<file path="src/rtl/l5q1d_pkg.sv">
// Shared constants and a reference function for the l5q1d add/sub slice.
// Latency: n/a (package). Backpressure: n/a.
// Contents: default operand width, add/sub mode encodings, addsub_ref() golden function.
package l5q1d_pkg;

  localparam int WIDTH_DEF = 3;

  localparam logic MODE_ADD = 1'b1;
  localparam logic MODE_SUB = 1'b0;

  // Returns {carry/not-borrow, sum} at the default width.
  function automatic logic [WIDTH_DEF:0] addsub_ref(
    input logic [WIDTH_DEF-1:0] a,
    input logic [WIDTH_DEF-1:0] b,
    input logic                 c_in,
    input logic                 add
  );
    logic [WIDTH_DEF-1:0] b_sel;
    b_sel = (add == MODE_ADD) ? b : ~b;
    return {1'b0, a} + {1'b0, b_sel} + (WIDTH_DEF+1)'(c_in);
  endfunction

endpackage

</file>
<file path="src/rtl/l5q1d_if.sv">
// Operand/result bundle for the registered adder/subtractor.
// Latency: n/a (wires only). Backpressure: none, results stream every cycle.
// Ports: add, c_in, a, b driven by master; s, c_out (and ovf when L5Q1D_OVF_EN) driven by slave.
interface l5q1d_if #(
  parameter int WIDTH = 3
);
  logic             add;
  logic             c_in;
  logic [WIDTH-1:0] a;
  logic [WIDTH-1:0] b;
  logic [WIDTH-1:0] s;
  logic             c_out;
`ifdef L5Q1D_OVF_EN
  logic             ovf;
`endif

`ifdef L5Q1D_OVF_EN
  modport master (output add, c_in, a, b, input s, c_out, ovf);
  modport slave  (input add, c_in, a, b, output s, c_out, ovf);
`else
  modport master (output add, c_in, a, b, input s, c_out);
  modport slave  (input add, c_in, a, b, output s, c_out);
`endif

endinterface

</file>
<file path="src/rtl/l5q1d_full_adder.sv">
// One-bit full adder cell, chained into a ripple adder by the top level.
// Latency: combinational. Backpressure: none.
// Ports: a_i, b_i, c_i inputs; s_o sum, c_o carry out.
module l5q1d_full_adder (
  input  logic a_i,
  input  logic b_i,
  input  logic c_i,
  output logic s_o,
  output logic c_o
);

  assign s_o = a_i ^ b_i ^ c_i;
  assign c_o = (a_i & b_i) | (c_i & (a_i ^ b_i));

endmodule

</file>
<file path="src/rtl/l5q1d_addsub.sv">
// Registered WIDTH-bit two's-complement adder/subtractor with carry-in/carry-out.
// Latency: 1 cycle, new result every cycle. Backpressure: none (no enable, no handshake).
// Ports: clk, rst_n (async active-low), bus (l5q1d_if.slave: add, c_in, a, b -> s, c_out).
// Optional: define L5Q1D_OVF_EN to add registered signed-overflow output bus.ovf.
module l5q1d_addsub
  import l5q1d_pkg::*;
#(
  parameter int WIDTH = WIDTH_DEF
) (
  input  logic    clk,
  input  logic    rst_n,
  l5q1d_if.slave  bus
);

  logic [WIDTH-1:0] b_x;
  logic [WIDTH:0]   carry;
  logic [WIDTH-1:0] sum;

  logic [WIDTH-1:0] s_d, s_q;
  logic             c_out_d, c_out_q;

  // Subtract is a + ~b + c_in, so each b bit is inverted when not adding.
  assign b_x      = bus.b ^ {WIDTH{bus.add != MODE_ADD}};
  assign carry[0] = bus.c_in;

  for (genvar i = 0; i < WIDTH; i++) begin : g_cell
    l5q1d_full_adder u_fa (
      .a_i (bus.a[i]),
      .b_i (b_x[i]),
      .c_i (carry[i]),
      .s_o (sum[i]),
      .c_o (carry[i+1])
    );
  end

  always_comb begin
    s_d     = sum;
    c_out_d = carry[WIDTH];
  end

  always_ff @(posedge clk or negedge rst_n) begin
    if (!rst_n) begin
      s_q     <= '0;
      c_out_q <= 1'b0;
    end else begin
      s_q     <= s_d;
      c_out_q <= c_out_d;
    end
  end

  assign bus.s     = s_q;
  assign bus.c_out = c_out_q;

`ifdef L5Q1D_OVF_EN
  logic ovf_d, ovf_q;

  // Signed overflow: carry into the MSB disagrees with carry out of it.
  always_comb begin
    ovf_d = carry[WIDTH] ^ carry[WIDTH-1];
  end

  always_ff @(posedge clk or negedge rst_n) begin
    if (!rst_n) begin
      ovf_q <= 1'b0;
    end else begin
      ovf_q <= ovf_d;
    end
  end

  assign bus.ovf = ovf_q;
`endif

endmodule

</file>
<file path="src/flat_wrapper.sv">
// flat-port wrapper written by rule: the top's interface ports become plain ports
module l5q1d_addsub_flat import l5q1d_pkg::*;
#(
  parameter int WIDTH = WIDTH_DEF
)
  (clk, rst_n, bus_add, bus_c_in, bus_a, bus_b, bus_s, bus_c_out);
  l5q1d_if #(.WIDTH(WIDTH)) bus_i ();
  input  logic clk;
  input  logic rst_n;
  input wire logic [$bits(bus_i.add)-1:0] bus_add;
  input wire logic [$bits(bus_i.c_in)-1:0] bus_c_in;
  input wire logic [$bits(bus_i.a)-1:0] bus_a;
  input wire logic [$bits(bus_i.b)-1:0] bus_b;
  output wire logic [$bits(bus_i.s)-1:0] bus_s;
  output wire logic [$bits(bus_i.c_out)-1:0] bus_c_out;
  assign bus_i.add = bus_add;
  assign bus_i.c_in = bus_c_in;
  assign bus_i.a = bus_a;
  assign bus_i.b = bus_b;
  assign bus_s = bus_i.s;
  assign bus_c_out = bus_i.c_out;
  l5q1d_addsub #(.WIDTH(WIDTH)) u_core (.clk(clk), .rst_n(rst_n), .bus(bus_i));
endmodule
</file>
<file path="config.mk">
export PLATFORM = asap7
export DESIGN_NAME = l5q1d_addsub_flat
export DESIGN_NICKNAME = d
export VERILOG_FILES = /design/src/rtl/l5q1d_pkg.sv /design/src/rtl/l5q1d_if.sv /design/src/rtl/l5q1d_full_adder.sv /design/src/rtl/l5q1d_addsub.sv /design/src/flat_wrapper.sv
export SDC_FILE = /design/constraint.sdc
export NUM_CORES = 1
export LEC_CHECK = 0
export BUFFER_PORTS_ARGS = -buffer_cell BUFx2_ASAP7_75t_R
export CORE_AREA = 1 1 5.1 5.3
export CORNER = BC
export CTS_CLUSTER_DIAMETER = 40
export DETAILED_ROUTE_END_ITERATION = 8
export DIE_AREA = 0 0 6.1 6.3
export GPL_ROUTABILITY_DRIVEN = 0
export MAX_ROUTING_LAYER = M5
export PLACE_DENSITY = 0.4
export SLEW_MARGIN = 15
export SYNTH_ARGS = -nofsm -noshare
export SYNTH_HDL_FRONTEND = slang
export SYNTH_SLANG_ARGS = --single-unit
</file>
<file path="constraint.sdc">
# times in ps, capacitances in fF
create_clock -name clk -period 180 [get_ports clk]
set_clock_uncertainty 20 [all_clocks]
set_input_delay 9 -clock clk [delete_from_list [all_inputs] [get_ports clk]]
set_output_delay 9 -clock clk [all_outputs]
set_load 5 [all_outputs]
</file>
==> metrics.txt <==
Crit path largest cell delay=35 ps; Mapped Area=between 3 and 4 um^2; number of placement rows=15; die height=~6.3 um; CTS Buffer Depth=2; clock sink count=4; min Tclk post-route=roughly 170 ps; overall track demand over capacity in global routing=0.0326; count of synthesis-stage warnings from yosys=1; Yosys cell types=6; top library cells by usage in the layout, fill and taps aside=BUFx2, INVx1, DFFASRHQNx1, TIEHIx1, FAx1; Clk Tree Root Cell=BUFx2; Filler Cell Count=slightly above 100; part of the Yosys area used for sequential elements=0.498; setup tns final=0 ps; worst-case headroom to the max-slew limit=0.863; Die X-Extent=about 6.1 um; leak pwr=~0.0030 uW; number of vias in the routed layout=between 200 and 300; RSZ-0062 raised after global routing=false; synthesized area divided by synthesized cell count=0.160 um^2; cell taking the most area after synthesis=DFFASRHQNx1; P per Cell Area=~21000 nW/um^2; main area contributors after synthesis=DFFASRHQNx1, FAx1, INVx1; Sequential Area=~1.5 um^2; final standard cell utilization of the core=0.398; Seq cells post-synth=4; Synth top area share=0.498; Slew @ Worst Pin=43.9 ps; maximum VDD drop=roughly 0.0036 V; largest net degree at the start of global routing=5; status=complete, no violations; die area=a little under 40 um^2; startpoint-to-endpoint class of the critical path=in -> reg; reported max-cap violation count=0; CP max-delay cell=FAx1; cells along the critical path=BUFx2 -> BUFx2 -> BUFx2 -> INVx1 -> FAx1 -> FAx1 -> FAx1 -> BUFx2; Antenna Diode Count=0; Critical Path Sink Type=flip-flop; CTS clk-pin slew, worst paths=about 7 ps; routed wire length=57 um; Post CTS Setup Buffer Count=0; Routed wire per std cell=~0.66 um; Resized Gates After CTS=0; io pins=14; sort of element at the start of the critical path=input port; share of layout cells above drive strength 1=0.607; cell repeated most along the worst path=BUFx2; Fmax=~6 GHz; number of instances in the synthesized netlist=19; multi-input gate area in the final layout=1.14 um^2; violation count after the first detailed-route iteration=0; worst endpoint required time=approximately 170 ps; synthesis-to-finish area growth=114%; final hold violation count=0; GR Overflow Total=0; # H-tree levels=1; starting density of the core=0.186; vias in the first global route=325; post-cts hold buffer count=18; count of endpoints failing setup in the final report=0; first-pass GRT wire length=between 100 and 150 um; CP Data Arrival Time=157 ps; via-per-instance ratio=around 3.1; drt pass-1 iters=1; CTS tree=done; Nets=just over 70; Buffers on Ports=13; pins over their slew limit=0; number of buffers created by CTS=3; Core Area=16.4 um^2; maximum net fanout on the critical path=1; final clock period utilization by the worst path=0.924; most common library cell in the layout ignoring fill and taps=BUFx2; post-detailed-route count of antenna-violating nets=0; type of the most critical hold path=in -> async; placed wire-length estimate after detailed placement=49.9 um; Post-route DRC=0
[stage by stage]
stage               total power (uW)  cells  area (um^2)  setup WS (ps)  hold WS, ps
global placement                88.9     65         5.00           9.36        -13.7
CTS                              139     86         6.53           12.9         3.77
floorplan                       73.1     22         3.18           34.2        -27.9
global route                     144     86         6.53           5.21         4.47
finish                           138     86         6.53           13.7         4.14
detailed placement              89.6     65         5.00           7.18        -13.1
[state kept, by name, indices dropped and copies added (netlist names)]
name	flops
u_core.bus.s	3
u_core.bus.c_out	1
[how the worst max path moves through the flow]
stage / start / end / cells after the start
floorplan: bus_b[0] / u_core.bus.s[2]$_DFF_PN0_ / 4
global placement: bus_add / u_core.bus.s[2]$_DFF_PN0_ / 5
detailed placement: bus_add / u_core.bus.s[2]$_DFF_PN0_ / 5
CTS: bus_a[0] / u_core.bus.s[2]$_DFF_PN0_ / 8
global route: bus_a[0] / u_core.bus.s[2]$_DFF_PN0_ / 8
finish: bus_a[0] / u_core.bus.s[2]$_DFF_PN0_ / 8
[cells in the mapped netlist]
master	n
INVx1	8
XOR2x1	2
TIEHIx1	1
XNOR2x1	1
FAx1	3
DFFASRHQNx1	4
[critical path: cells and delay by family]
| family | cells | cell delay [ps] |
|---|---|---|
| buf+inv | 5 | 61 |
| fa+ha+maj | 3 | 86 |
[per-layer routing]
layer	vias to the layer above	wire length [um]	track usage
M6	0	0	-
M4	8	7	0.00573
M5	0	5	0.0305
M1	107	-	-
M2	133	18	0.0434
M3	22	26	0.0448
M7	-	0	-
[power breakdown]
| group | switching, uW | total [uW] | internal [uW] | leakage, uW |
|---|---|---|---|---|
| sequential | 2.06 | 42.4 | 40.4 | 0.000477 |
| combinational | 31.2 | 61.5 | 30.3 | 0.00238 |
| clock | 12.6 | 34.4 | 21.9 | 0.000130 |
[layout make-up]
class,instances,share of cell area
timing repair buffer,31,0.346
multi-input combinational,6,0.174
tap,30,0.134
clock buffer,3,0.0335
inverter,8,0.0536
tie,4,0.0268
sequential,4,0.232
[kinds of logic after synthesis]
group                      after synthesis  share of synthesized area
xor gates and xnor gates                 3                      0.172
adders and majority gates                3                      0.201
buffers and inverters                    8                      0.115
DFF                                      4                      0.498
other                                    1                     0.0144
Power figures use the tool's default switching activity.
